[src/rtl/ysyx_24070016_mem_arbiter.sv]
// Two-requester (IFU/LSU) round-robin arbiter and sequencer for the
// single-ported data memory.
//
// Ports:
//   clk, rst_n        clock, async active-low reset
//   ifu_req_*/resp_*  IFU valid/ready request (read-only word) and response
//   lsu_req_*/resp_*  LSU valid/ready request (sized load/store) and response
//   mem_*             memory port: one-cycle mem_valid strobe, held fields,
//                     mem_rdata valid MEM_LAT cycles after the strobe
module ysyx_24070016_mem_arbiter #(
  parameter int unsigned MEM_LAT = 1
) (
  input  logic        clk,
  input  logic        rst_n,
  input  logic        ifu_req_valid,
  output logic        ifu_req_ready,
  input  logic [31:0] ifu_addr,
  output logic        ifu_resp_valid,
  input  logic        ifu_resp_ready,
  output logic [31:0] ifu_rdata,
  input  logic        lsu_req_valid,
  output logic        lsu_req_ready,
  input  logic        lsu_wren,
  input  logic [2:0]  lsu_op,
  input  logic [31:0] lsu_addr,
  input  logic [31:0] lsu_wdata,
  output logic        lsu_resp_valid,
  input  logic        lsu_resp_ready,
  output logic [31:0] lsu_rdata,
  output logic        mem_valid,
  output logic        mem_wren,
  output logic [2:0]  mem_op,
  output logic [31:0] mem_addr,
  output logic [31:0] mem_wdata,
  input  logic [31:0] mem_rdata
);

  typedef enum logic [1:0] {
    S_IDLE,
    S_ISSUE,
    S_WAIT,
    S_RESP
  } state_t;

  localparam logic OWN_IFU = 1'b0;
  localparam logic OWN_LSU = 1'b1;

  state_t      r_state;
  state_t      w_next;
  logic        r_last;
  logic        r_owner;
  logic        r_wren;
  logic [2:0]  r_op;
  logic [31:0] r_addr;
  logic [31:0] r_wdata;
  logic [31:0] r_rdata;
  logic [3:0]  r_cnt;
  logic        w_pick_lsu;
  logic        w_any_req;

  // On a tie the requester that did not win last time gets the grant.
  assign w_any_req  = ifu_req_valid | lsu_req_valid;
  assign w_pick_lsu = lsu_req_valid
                    & (~ifu_req_valid | (r_last == OWN_IFU));

  assign mem_wren  = r_wren;
  assign mem_op    = r_op;
  assign mem_addr  = r_addr;
  assign mem_wdata = r_wdata;

  always_ff @(posedge clk or negedge rst_n) begin
    if (!rst_n) begin
      r_state <= S_IDLE;
    end else begin
      r_state <= w_next;
    end
  end

  always_comb begin
    w_next         = r_state;
    ifu_req_ready  = 1'b0;
    lsu_req_ready  = 1'b0;
    ifu_resp_valid = 1'b0;
    lsu_resp_valid = 1'b0;
    ifu_rdata      = 32'h0;
    lsu_rdata      = 32'h0;
    mem_valid      = 1'b0;
    unique case (r_state)
      S_IDLE: begin
        ifu_req_ready = ifu_req_valid & ~w_pick_lsu;
        lsu_req_ready = w_pick_lsu;
        if (w_any_req) w_next = S_ISSUE;
      end
      S_ISSUE: begin
        mem_valid = 1'b1;
        w_next    = S_WAIT;
      end
      S_WAIT: begin
        if (r_cnt == 4'd1) w_next = S_RESP;
      end
      S_RESP: begin
        if (r_owner == OWN_LSU) begin
          lsu_resp_valid = 1'b1;
          lsu_rdata      = r_rdata;
          if (lsu_resp_ready) w_next = S_IDLE;
        end else begin
          ifu_resp_valid = 1'b1;
          ifu_rdata      = r_rdata;
          if (ifu_resp_ready) w_next = S_IDLE;
        end
      end
      default: w_next = S_IDLE;
    endcase
  end

  always_ff @(posedge clk or negedge rst_n) begin
    if (!rst_n) begin
      r_last  <= OWN_LSU;
      r_owner <= OWN_IFU;
      r_wren  <= 1'b0;
      r_op    <= 3'b000;
      r_addr  <= 32'h0;
      r_wdata <= 32'h0;
      r_rdata <= 32'h0;
      r_cnt   <= 4'd0;
    end else begin
      if (r_state == S_IDLE && w_any_req) begin
        r_owner <= w_pick_lsu;
        r_last  <= w_pick_lsu;
        if (w_pick_lsu) begin
          r_wren  <= lsu_wren;
          r_op    <= lsu_op;
          r_addr  <= lsu_addr;
          r_wdata <= lsu_wdata;
        end else begin
          r_wren  <= 1'b0;
          r_op    <= 3'b010;
          r_addr  <= ifu_addr;
          r_wdata <= 32'h0;
        end
      end
      if (r_state == S_ISSUE) begin
        r_cnt <= 4'(MEM_LAT);
      end
      if (r_state == S_WAIT) begin
        r_cnt <= r_cnt - 4'd1;
        // Stores acknowledge with zero data.
        if (r_cnt == 4'd1) begin
          r_rdata <= r_wren ? 32'h0 : mem_rdata;
        end
      end
    end
  end

endmodule

[config.mk]
export PLATFORM = ihp-sg13g2
export DESIGN_NAME = ysyx_24070016_mem_arbiter
export DESIGN_NICKNAME = d
export VERILOG_FILES = /design/src/rtl/ysyx_24070016_mem_arbiter.sv
export SDC_FILE = /design/constraint.sdc
export NUM_CORES = 1
export LEC_CHECK = 0
export BUFFER_PORTS_ARGS = -buffer_cell sg13g2_buf_1
export CAP_MARGIN = 0
export CORE_UTILIZATION = 53
export CTS_CLUSTER_SIZE = 7
export DETAILED_ROUTE_END_ITERATION = 16
export GPL_TIMING_DRIVEN = 0
export HOLD_SLACK_MARGIN = 0.02
export PLACE_DENSITY = 0.88
export RECOVER_POWER = 25
export SLEW_MARGIN = 10
export SYNTH_ARGS = -nofsm -noshare
export SYNTH_HDL_FRONTEND = slang
export SYNTH_SLANG_ARGS = --single-unit
export TNS_END_PERCENT = 1
[constraint.sdc]
create_clock -name clk -period 2 [get_ports clk]
set_clock_uncertainty 0.15 [all_clocks]
set_input_delay 0 -clock clk [delete_from_list [all_inputs] [get_ports clk]]
set_output_delay 0 -clock clk [all_outputs]
set_load 0.02 [all_outputs]
==> results.sh, run 1 <==
export IMPL_status="finished, violations left"
export IMPL_powerDensity_mw_per_mm2=661.6
export IMPL_final_nets=1236
export IMPL_hold_path_cell_count=4
export IMPL_required_arrival_time_at_the_worst_endpoint_ns=2.02
export IMPL_timing_max_slew_rel_slack=0.8817
export IMPL_hold_end="mem_addr[3]"
export IMPL_switching_share=0.3008
export IMPL_share_comb_of_total_power=0.389
export IMPL_sinks_on_clock_net=108
export IMPL_place_detailed_hpwl_mm=22.41
export IMPL_height_of_the_die_um=174.9
export IMPL_fanout_violations=1
export IMPL_cts_path_max_buffers=2
export IMPL_report_power_total_uw=10740
export IMPL_critical_path_peak_fanout=8
export IMPL_layout_min_cycle_time_ns=2.004
export IMPL_cts_htree_levels=4
export IMPL_worst_r2r_setup_slack_ns=-0.004
export IMPL_die_width_um=174.9
export IMPL_share_seq_of_total_power=0.439
export IMPL_drt_drc_violations_left=0
export IMPL_critical_path_arrival_ns=2.02
export IMPL_postSynthNetCount=714
export IMPL_detail_route_wl_per_cell_um=34.99
export IMPL_detail_route_vias_per_cell=6.530
export IMPL_synthCells=576
export IMPL_reg2regPathDepth=7
export IMPL_floorplan_core_area_mm2=0.01894
export IMPL_ys_seq_elements=108
export IMPL_finalMaxSlewViolations=0
export IMPL_synth_top_cells_by_area="dfrbpq_1, o21ai_1, nand4_1, and2_1, mux2_1"
export IMPL_initial_utilization=0.5473
export IMPL_drive_above_1_share=0.07545
export IMPL_gpl_final_weighted_congestion=0.5848
export IMPL_report_final_setup_viol=1
export IMPL_grt_pass1_wl_mm=56.34
export IMPL_antenna_diode_count=0
export IMPL_final_hold_violation_count=0
export IMPL_via_count=7183
export IMPL_clock_fmax_mhz=499.1
export IMPL_tritoncts_clock_tree="done"
export IMPL_worst_slew_pin_transition_ns=0.2965
export IMPL_number_of_antenna_violations_at_the_first_check_in_global_routing=0
export IMPL_lkg_pwr_uw=0.3571
export IMPL_io_buffer_count=272
export IMPL_timing_rr_start="r_state[1]"
export IMPL_power_switching_uw=3232
export IMPL_gr_usage_all_layers=0.1664
export IMPL_std_cell_rows=36
export IMPL_internal_power_uw=7512
export IMPL_critical_path_startpoint_type="flop"
export IMPL_setup_worst_path_end_class="flop"
export IMPL_netlist_top_cell_by_area="dfrbpq_1"
export IMPL_post_synthesis_average_cell_area_um2=18.00
export IMPL_post_route_period_util=1.002
export IMPL_numCtsBuffers=17
export IMPL_timing_rr_end="mem_addr[1]"
export IMPL_postRouteWirelength_mm=38.49
export IMPL_floorplan_die_area_mm2=0.03058
export IMPL_layout_cell_area_non_filler_mm2=0.01624
export IMPL_rsz_0062_raised_after_global_routing="yes"
export IMPL_grt_overflow_total=0
export IMPL_min_delay_path_class="in -> reg"
export IMPL_area_share_of_the_largest_cell_type_after_synthesis=0.5103
export IMPL_placement_cell_area_mm2=0.01284
export IMPL_clk_pin_slew_worst_paths_ns=0.03
export IMPL_boundaryPins=275
export IMPL_drt_iter0_markers=790
export IMPL_violations="fanout limit, setup timing"
export IMPL_route_antenna_remaining_nets=0
export IMPL_ir_drop_v=0.009263
export IMPL_worstSkewPairLatency_ns=0.29
export IMPL_fillerInstances=568
export IMPL_area_delta_synth_final_pct=56.65
export IMPL_worst_setup_path_type="reg -> reg"
export IMPL_dr_pass1_iters=5
export IMPL_p_clk_frac=0.172
export IMPL_post_synth_instance_area_mm2=0.01037
export IMPL_grt_pass1_vias=6920
export IMPL_synth_yosys_seq_area_share=0.5103
export IMPL_holdCritStartpoint="lsu_addr[3]"
export IMPL_cts_root_buf="buf_8"
export IMPL_fin_ws_ns=-0.003619
export IMPL_yosysUniqueCellTypes=29
export IMPL_nWellTaps=0
export IMPL_grt_max_degree=17
export IMPL_yosys_warnings=1
export IMPL_timing_max_cap_violations=0
worst max path at each step:
stage          startpoint       endpoint  slack, ns  cells after the start
2_1_floorplan  r_state[0]    r_rdata[10]       0.93                      5
3_3_place_gp        rst_n    r_rdata[15]      -0.93                      1
3_5_place_dp   r_state[1]  mem_wdata[23]       0.39                      7
4_1_cts        r_state[1]   mem_addr[11]       0.04                      8
5_1_grt        r_state[1]    mem_addr[1]      -0.08                      7
6_report       r_state[1]    mem_addr[1]     -0.004                      7
synthesized netlist by cell type:
cell,number
nand4_1,64
nor3_1,1
buf_2,19
nand2_2,2
nand3_1,33
nor2b_1,36
o21ai_1,106
nor4_1,2
nor2_1,6
a22oi_1,1
nand2b_1,2
a21oi_1,4
mux2_1,33
nor2_2,3
or3_1,1
nand2b_2,2
buf_4,6
dfrbpq_1,108
nor4_2,1
or2_1,1
buf_8,19
a21o_1,2
inv_1,38
and2_1,67
and3_2,1
inv_2,1
and4_1,1
buf_16,6
buf_1,10
metal layers:
metal / global-route usage / wire (um)
Metal2: 0.4463 / 18630
Metal3: 0.2010 / 13780
Metal4: 0.05336 / 5987
Metal5: 0.001150 / 96
power groups by stage:
| stage | Combinational, uW | Clock [uW] | Sequential, uW |
|---|---|---|---|
| 3_3_place_gp | 3060 | 0 | 4650 |
| 2_1_floorplan | 1880 | 0 | 4890 |
| 5_1_grt | 4430 | 1930 | 4770 |
| 3_5_place_dp | 3270 | 0 | 4660 |
| 4_1_cts | 3920 | 1850 | 4650 |
| 6_report | 4180 | 1850 | 4720 |
placed cells by master (no fill, tap or decap), types with 3 or more instances in the layout:
master         synthesis  routed
buf_1                 10     347
dlygate4sd3_1          0     154
dfrbpq_1             108     108
o21ai_1              106     106
and2_1                67      67
nand4_1               64      64
inv_1                 38      42
nor2b_1               36      36
nand3_1               33      33
mux2_1                33      33
buf_2                 19      25
buf_16                 6      22
buf_8                 19      20
buf_4                  6       6
nor2_1                 6       6
dlygate4sd2_1          0       6
a21oi_1                4       4
nor2_2                 3       3
per-stage QoR:
| stage | instances | hold slack, ns | util | TNS (ns) | setup WS, ns |
|---|---|---|---|---|---|
| 6_report | 1100 | 0.09223 | 0.8574 | -0.003619 | -0.003619 |
| 5_1_grt | 1100 | 0.09432 | 0.8574 | -0.08408 | -0.07833 |
| 4_1_cts | 1099 | 0.06885 | 0.8575 | 0 | 0.03655 |
| 3_5_place_dp | 917 | 0.02133 | 0.6780 | 0 | 0.3854 |
| 3_3_place_gp | 848 | 0.01820 | 0.6515 | -96.45 | -0.9260 |
| 2_1_floorplan | 576 | -0.05299 | - | 0 | 0.9276 |
layout make-up:
cell class	instances	area (um2)	area share
sequential	108	5291	0.3258
clock buffer	17	749.3	0.04614
timing repair buffer	503	5102	0.3142
clock inverter	4	21.77	0.001341
inverter	39	214.1	0.01318
buffer	60	1052	0.06480
multi-input combinational	369	3810	0.2346
critical path, cell delays in order (launching register included):
cell and delay (ns):
dfrbpq_1 0.22, nor2_2 0.14, buf_2 0.13, buf_2 0.14
nand4_1 0.20, dlygate4sd3_1 0.45, nand3_1 0.06, dlygate4sd3_1 0.39
cells by family after synthesis:
family	Yosys count	share of synthesized area
flops	108	0.5103
simple gates	223	0.2100
compound gates	113	0.09975
buf+inv	99	0.1222
mux	33	0.05775
flip-flops by register name, summed over array words and instances (netlist names):
name and count:
r_cnt 4, mem_wdata 32, mem_op 3, r_state 2, mem_addr 32, r_last 1, mem_wren 1, r_owner 1
r_rdata 32
repair_timing:
action | CTS | global route
setup endpoints to repair | 0 | 23
hold buffers | 161 | 0
gates resized for setup | 0 | 12
setup buffers | 0 | 2
hold endpoints to repair | 104 | 0
Power figures use the tool's default switching activity.
==> run 2: changes to the inputs <==
CORE_UTILIZATION = 30   (was 53)
PLACE_DENSITY = unset   (was 0.88)
SKIP_LAST_GASP = 1   (was unset)
==> run 2 against run 1 <==
  * The run ends with fanout limit unresolved
  * Non-clock buffer count increased by 12
  * Cell count increased by 1.1%
  * Die area increased by 60%
  * Largest cell class unchanged
==> results.sh, run 2 (synthesis gave the netlist of run 1 again) <==
export IMPL_die_width_um=220.9
export IMPL_use_metal4=0.009538
export IMPL_worst_r2r_setup_slack_ns=0.07
export IMPL_detail_route_wl_per_cell_um=30.06
export IMPL_worst_setup_path_type="reg -> reg"
export IMPL_detail_route_vias_per_cell=5.731
export IMPL_timing_rr_start="r_state[0]"
export IMPL_drt_drc_violations_left=0
export IMPL_critical_path_top_delay_family="buffers and inverters"
export IMPL_multi_input_area_mm2=0.003810
export IMPL_crit_buf_inv=5
export IMPL_worstPathCellList="nor2_2 -> buf_8 -> buf_8 -> buf_2 -> nand4_1 -> dlygate4sd3_1 -> nand3_1 -> dlygate4sd3_1"
export IMPL_placement_cell_area_mm2=0.01284
export IMPL_lkg_pwr_uw=1.232
export IMPL_cts_root_buf="buf_8"
export IMPL_slowest_delay_ns=0.43
export IMPL_timing_rr_end="mem_addr[21]"
export IMPL_cts_htree_levels=4
export IMPL_floorplan_die_area_mm2=0.04880
export IMPL_rsz_0062_raised_after_global_routing="yes"
export IMPL_report_final_setup_viol=0
export IMPL_clk_pin_slew_worst_paths_ns=0.03
export IMPL_critical_path_arrival_ns=1.96
export IMPL_grt_overflow_total=0
export IMPL_min_delay_path_class="in -> async"
export IMPL_powerDensity_mw_per_mm2=632.5
export IMPL_antenna_diode_count=0
export IMPL_critical_path_startpoint_type="flop"
export IMPL_violations="fanout limit"
export IMPL_grt_pass1_vias=6679
export IMPL_dr_pass1_iters=5
export IMPL_globalRoutemetal3Util=0.1409
export IMPL_placed_cells=917
export IMPL_grt_pass1_wl_mm=49.77
export IMPL_tritoncts_clock_tree="done"
export IMPL_area_delta_synth_final_pct=58.42
export IMPL_cts_path_max_buffers=2
export IMPL_drive_above_1_share=0.07194
export IMPL_floorplan_core_area_mm2=0.03362
export IMPL_reg2regPathDepth=8
export IMPL_fanout_violations=1
export IMPL_place_detailed_hpwl_mm=23.97
export IMPL_fillerInstances=1866
export IMPL_leading_cell_type_in_the_layout_fill_and_taps_excluded="buf_1"
export IMPL_gr_usage_all_layers=0.09096
export IMPL_most_frequent_cells_in_the_layout="buf_1, dlygate4sd3_1, dfrbpq_1, o21ai_1, and2_1"
export IMPL_timing_max_cap_violations=0
export IMPL_postRouteWirelength_mm=33.43
export IMPL_via_count=6373
export IMPL_drt_iter0_markers=427
export IMPL_slowest_stage="dlygate4sd3_1"
export IMPL_status="finished, violations left"
export IMPL_gr_usage_metal2=0.2225
export IMPL_final_hold_violation_count=0
export IMPL_post_route_period_util=0.9625
export IMPL_worstSkewPairLatency_ns=0.30
export IMPL_ir_drop_v=0.006629
export IMPL_route_antenna_remaining_nets=0
export IMPL_finalMaxSlewViolations=0
export IMPL_layout_min_cycle_time_ns=1.925
export IMPL_setup_worst_path_end_class="flop"
export IMPL_clock_fmax_mhz=519.5
export IMPL_numCtsBuffers=17
export IMPL_worst_slew_pin_transition_ns=0.3841
export IMPL_finalNonFillerCells=1112
export IMPL_boundaryPins=275
export IMPL_final_nets=1248
export IMPL_sinks_on_clock_net=108
export IMPL_layout_cell_area_non_filler_mm2=0.01642
export IMPL_nWellTaps=0
export IMPL_initial_utilization=0.3084
export IMPL_io_buffer_count=272
export IMPL_regArea_mm2=0.005291
export IMPL_height_of_the_die_um=220.9
export IMPL_std_cell_rows=48
export IMPL_global_route_peak_usage_layer="Metal2"
export IMPL_critical_path_peak_fanout=8
export IMPL_gpl_final_weighted_congestion=0.5834
export IMPL_grt_max_degree=17
export IMPL_number_of_antenna_violations_at_the_first_check_in_global_routing=0
export IMPL_timing_max_slew_rel_slack=0.8468
export IMPL_required_arrival_time_at_the_worst_endpoint_ns=2.03
==> run 2: cell types whose count changed in the layout (fill, tap and decap cells not counted), sizes merged <==
cell / before / now
buf: 420 / 422
dlygate4sd2: 6 / 0
dlygate4sd3: 154 / 170
==> run 2: what timing repair did <==
item                                    CTS  global route
hold buffers                            170             0
resized for setup                         0             3
setup buffers                             0             4
endpoints found under the setup margin    0            18
endpoints found under the hold margin   103             0
==> run 2: cell type report <==
cell class | instances | share of cell area
Buffer | 60 | 0.06407
Clock buffer | 17 | 0.04563
Clock inverter | 4 | 0.001326
Inverter | 39 | 0.01304
Multi-Input combinational cell | 369 | 0.2320
Sequential cell | 108 | 0.3221
Timing Repair Buffer | 515 | 0.3218
==> run 2: power by group <==
group	internal (uW)	switching (uW)
clock	1200	647
sequential	4270	371
combinational	1940	1960
==> run 2: per-stage QoR <==
step	setup WS, ns	setup TNS, ns	hold slack (ns)	utilization	total power [uW]
after detailed placement	0.3121	0	0.02109	0.3820	7980
after floorplan	0.9276	0	-0.05299	-	6776
final	0.07498	0	0.08563	0.4886	10390
after global placement	-1.096	-114.60	0.01916	0.3671	7799
after global routing	-0.02214	-0.02214	0.07610	0.4886	10900
after CTS	0.01615	0	0.06582	0.4875	10380
==> run 2: worst reg2reg max path: stages (launching register included) <==
cell and delay [ns]:
dfrbpq_1 0.22, nor2_2 0.13, buf_8 0.11, buf_8 0.07, buf_2 0.12, nand4_1 0.15
dlygate4sd3_1 0.43, nand3_1 0.04, dlygate4sd3_1 0.38
==> run 2: worst max-delay path by stage <==
stage	slack, ns	to	from	depth (start not counted)
6_report	0.07	mem_addr[21]	r_state[0]	8
5_1_grt	-0.02	mem_addr[21]	r_state[0]	8
4_1_cts	0.02	mem_addr[21]	r_state[1]	8
3_5_place_dp	0.31	mem_wdata[24]	r_state[1]	7
3_3_place_gp	-1.10	r_rdata[9]	rst_n	1
2_1_floorplan	0.93	r_rdata[10]	r_state[0]	5
==> run 2: routing by layer <==
layer	up-vias	part of all wire	routed length [um]
Metal5	-	0.00096	32
Metal4	7	0.061	2023
Metal3	243	0.44	14570
Metal2	2967	0.50	16810
Metal1	3156	-	-
==> run 3: changes to the inputs <==
CORE_MARGIN = 25   (was unset)
==> run 3 against run 2 <==
  * The run still ends with fanout limit unresolved
  * Total power up 0.23%
  * Via count down 1.8%
  * Cell area down 1.2%
  * Critical path depth down 1
  * Highest routed layer is now Metal4
  * Hold slack better by 0.015 ns
  * Global-route usage down 0.65 points
  * Combinational power about the same
==> results.sh, run 3 (synthesis gave the netlist of run 1 again) <==
export IMPL_critical_path_arrival_ns=1.93
export IMPL_route_antenna_remaining_nets=0
export IMPL_critical_path_top_delay_family="buffers and inverters"
export IMPL_timing_max_cap_violations=0
export IMPL_worstPathCellList="nor2_2 -> buf_2 -> buf_1 -> nand4_1 -> dlygate4sd3_1 -> nand3_1 -> dlygate4sd3_1"
export IMPL_final_nets=1235
export IMPL_grt_overflow_total=0
export IMPL_clock_fmax_mhz=526.6
export IMPL_gpl_final_weighted_congestion=0.5903
export IMPL_placement_cell_area_mm2=0.01284
export IMPL_fanout_violations=1
export IMPL_status="finished, violations left"
export IMPL_area_delta_synth_final_pct=56.49
export IMPL_powerDensity_mw_per_mm2=641.7
export IMPL_postRouteWirelength_mm=35.56
export IMPL_routed_length_on_metal2_mm=17.88
export IMPL_floorplan_die_area_mm2=0.05565
export IMPL_clk_pin_slew_worst_paths_ns=0.03
export IMPL_lkg_pwr_uw=1.237
export IMPL_floorplan_core_area_mm2=0.03362
export IMPL_worst_setup_path_type="reg -> reg"
export IMPL_cts_htree_levels=4
export IMPL_grt_pass1_vias=6636
export IMPL_detail_route_vias_per_cell=5.697
export IMPL_final_hold_violation_count=0
export IMPL_finalNonFillerCells=1099
export IMPL_min_delay_path_class="in -> reg"
export IMPL_layout_min_cycle_time_ns=1.899
export IMPL_drt_iter0_markers=495
export IMPL_via_count=6261
export IMPL_violations="fanout limit"
export IMPL_fillerInstances=1904
export IMPL_io_buffer_count=272
export IMPL_worst_slew_pin_transition_ns=0.3902
export IMPL_numCtsBuffers=17
export IMPL_placed_cells=917
export IMPL_std_cell_rows=48
export IMPL_critical_path_startpoint_type="flop"
export IMPL_gr_usage_all_layers=0.08451
export IMPL_antenna_diode_count=0
export IMPL_fin_ws_ns=0.1011
export IMPL_drt_drc_violations_left=0
export IMPL_cts_path_max_buffers=2
export IMPL_boundaryPins=275
export IMPL_dp_slack_ns=0.3429
export IMPL_worstSkewPairLatency_ns=0.30
export IMPL_slowest_delay_ns=0.41
export IMPL_initial_utilization=0.3084
export IMPL_report_final_setup_viol=0
export IMPL_crit_buf_inv=4
export IMPL_post_route_period_util=0.9494
export IMPL_critical_path_peak_fanout=8
export IMPL_tritoncts_clock_tree="done"
export IMPL_routed_wl_metal4_mm=1.937
export IMPL_detail_route_wl_per_cell_um=32.35
export IMPL_grt_pass1_wl_mm=52.09
export IMPL_place_detailed_hpwl_mm=27.11
export IMPL_number_of_antenna_violations_at_the_first_check_in_global_routing=0
export IMPL_timing_max_slew_rel_slack=0.8444
export IMPL_finalMaxSlewViolations=0
export IMPL_cts_root_buf="buf_8"
export IMPL_report_power_total_uw=10410
export IMPL_required_arrival_time_at_the_worst_endpoint_ns=2.03
export IMPL_grt_max_degree=17
export IMPL_height_of_the_die_um=235.9
export IMPL_crit_top_cell="dlygate4sd3_1"
export IMPL_slowest_stage="dlygate4sd3_1"
export IMPL_drive_above_1_share=0.07006
export IMPL_dr_pass1_iters=4
export IMPL_nWellTaps=0
export IMPL_setup_worst_path_end_class="flop"
export IMPL_rsz_0062_raised_after_global_routing="no"
export IMPL_ir_drop_v=0.004980
export IMPL_layout_cell_area_non_filler_mm2=0.01622
export IMPL_metal3WireLength_mm=15.74
export IMPL_die_width_um=235.9
export IMPL_sinks_on_clock_net=108
export IMPL_most_frequent_cells_in_the_layout="buf_1, dlygate4sd3_1, dfrbpq_1, o21ai_1, and2_1"
export IMPL_leading_cell_type_in_the_layout_fill_and_taps_excluded="buf_1"
==> run 3: cell types whose count changed in the layout (fill, tap and decap cells not counted), sizes merged <==
cell	change
buf	-2
dlygate4sd3	-11
==> run 3: through the flow <==
step / setup TNS, ns / hold WS (ns) / utilization
final: 0 / 0.1009 / 0.4826
after global routing: 0 / 0.08132 / 0.4826
after CTS: 0 / 0.06528 / 0.4822
after detailed placement: 0 / 0.02160 / 0.3820
after global placement: -118.13 / 0.01905 / 0.3671
after floorplan: 0 / -0.05299 / -
==> run 3: where the power goes <==
part | internal (uW) | switching (uW)
Sequential | 4270 | 385
Combinational | 1930 | 1980
Clock | 1200 | 648
Total | 7400 | 3010
==> run 3: what timing repair did <==
action | in CTS | in global routing
setup buffers | 0 | 2
endpoints found under the setup margin | 0 | 6
gates resized for setup | 0 | 0
endpoints found under the hold margin | 104 | 0
hold buffers | 159 | 0
==> run 3: final cells by class <==
class	count	area [um2]	share of cell area
inverter	39	214.1	0.01320
clock inverter	4	21.77	0.001342
multi-input combinational	369	3810	0.2348
timing repair buffer	502	5086	0.3135
clock buffer	17	749.3	0.04619
buffer	60	1052	0.06486
sequential	108	5291	0.3261
==> run 3: final timing paths <==
kind / start / end / slack (ns) / cells past startpoint
max reg2reg: r_state[0] / mem_addr[1] / 0.10 / 7
max in group asynchronous: rst_n / mem_addr[12] / 0.45 / 6
min reg2reg: mem_wdata[4] / mem_wdata[4] / 0.14 / 2
min: lsu_wdata[3] / mem_wdata[3] / 0.10 / 4
max: r_state[0] / mem_addr[1] / 0.10 / 7
min in group asynchronous: rst_n / r_rdata[6] / 0.35 / 3
==> run 3: worst min-delay path, delay by kind of cell <==
family | cells | cell delay (ns)
AO/OA/AOI/OAI | 1 | 0.05
buffers and inverters | 3 | 0.46
==> run 3: layer usage <==
layer   track usage  part of all wire  vias to the layer above
Metal4     0.008520             0.054                        0
Metal5            0                 0                        -
Metal2       0.2054              0.50                     2897
Metal1            -                 -                     3128
Metal3       0.1326              0.44                      236
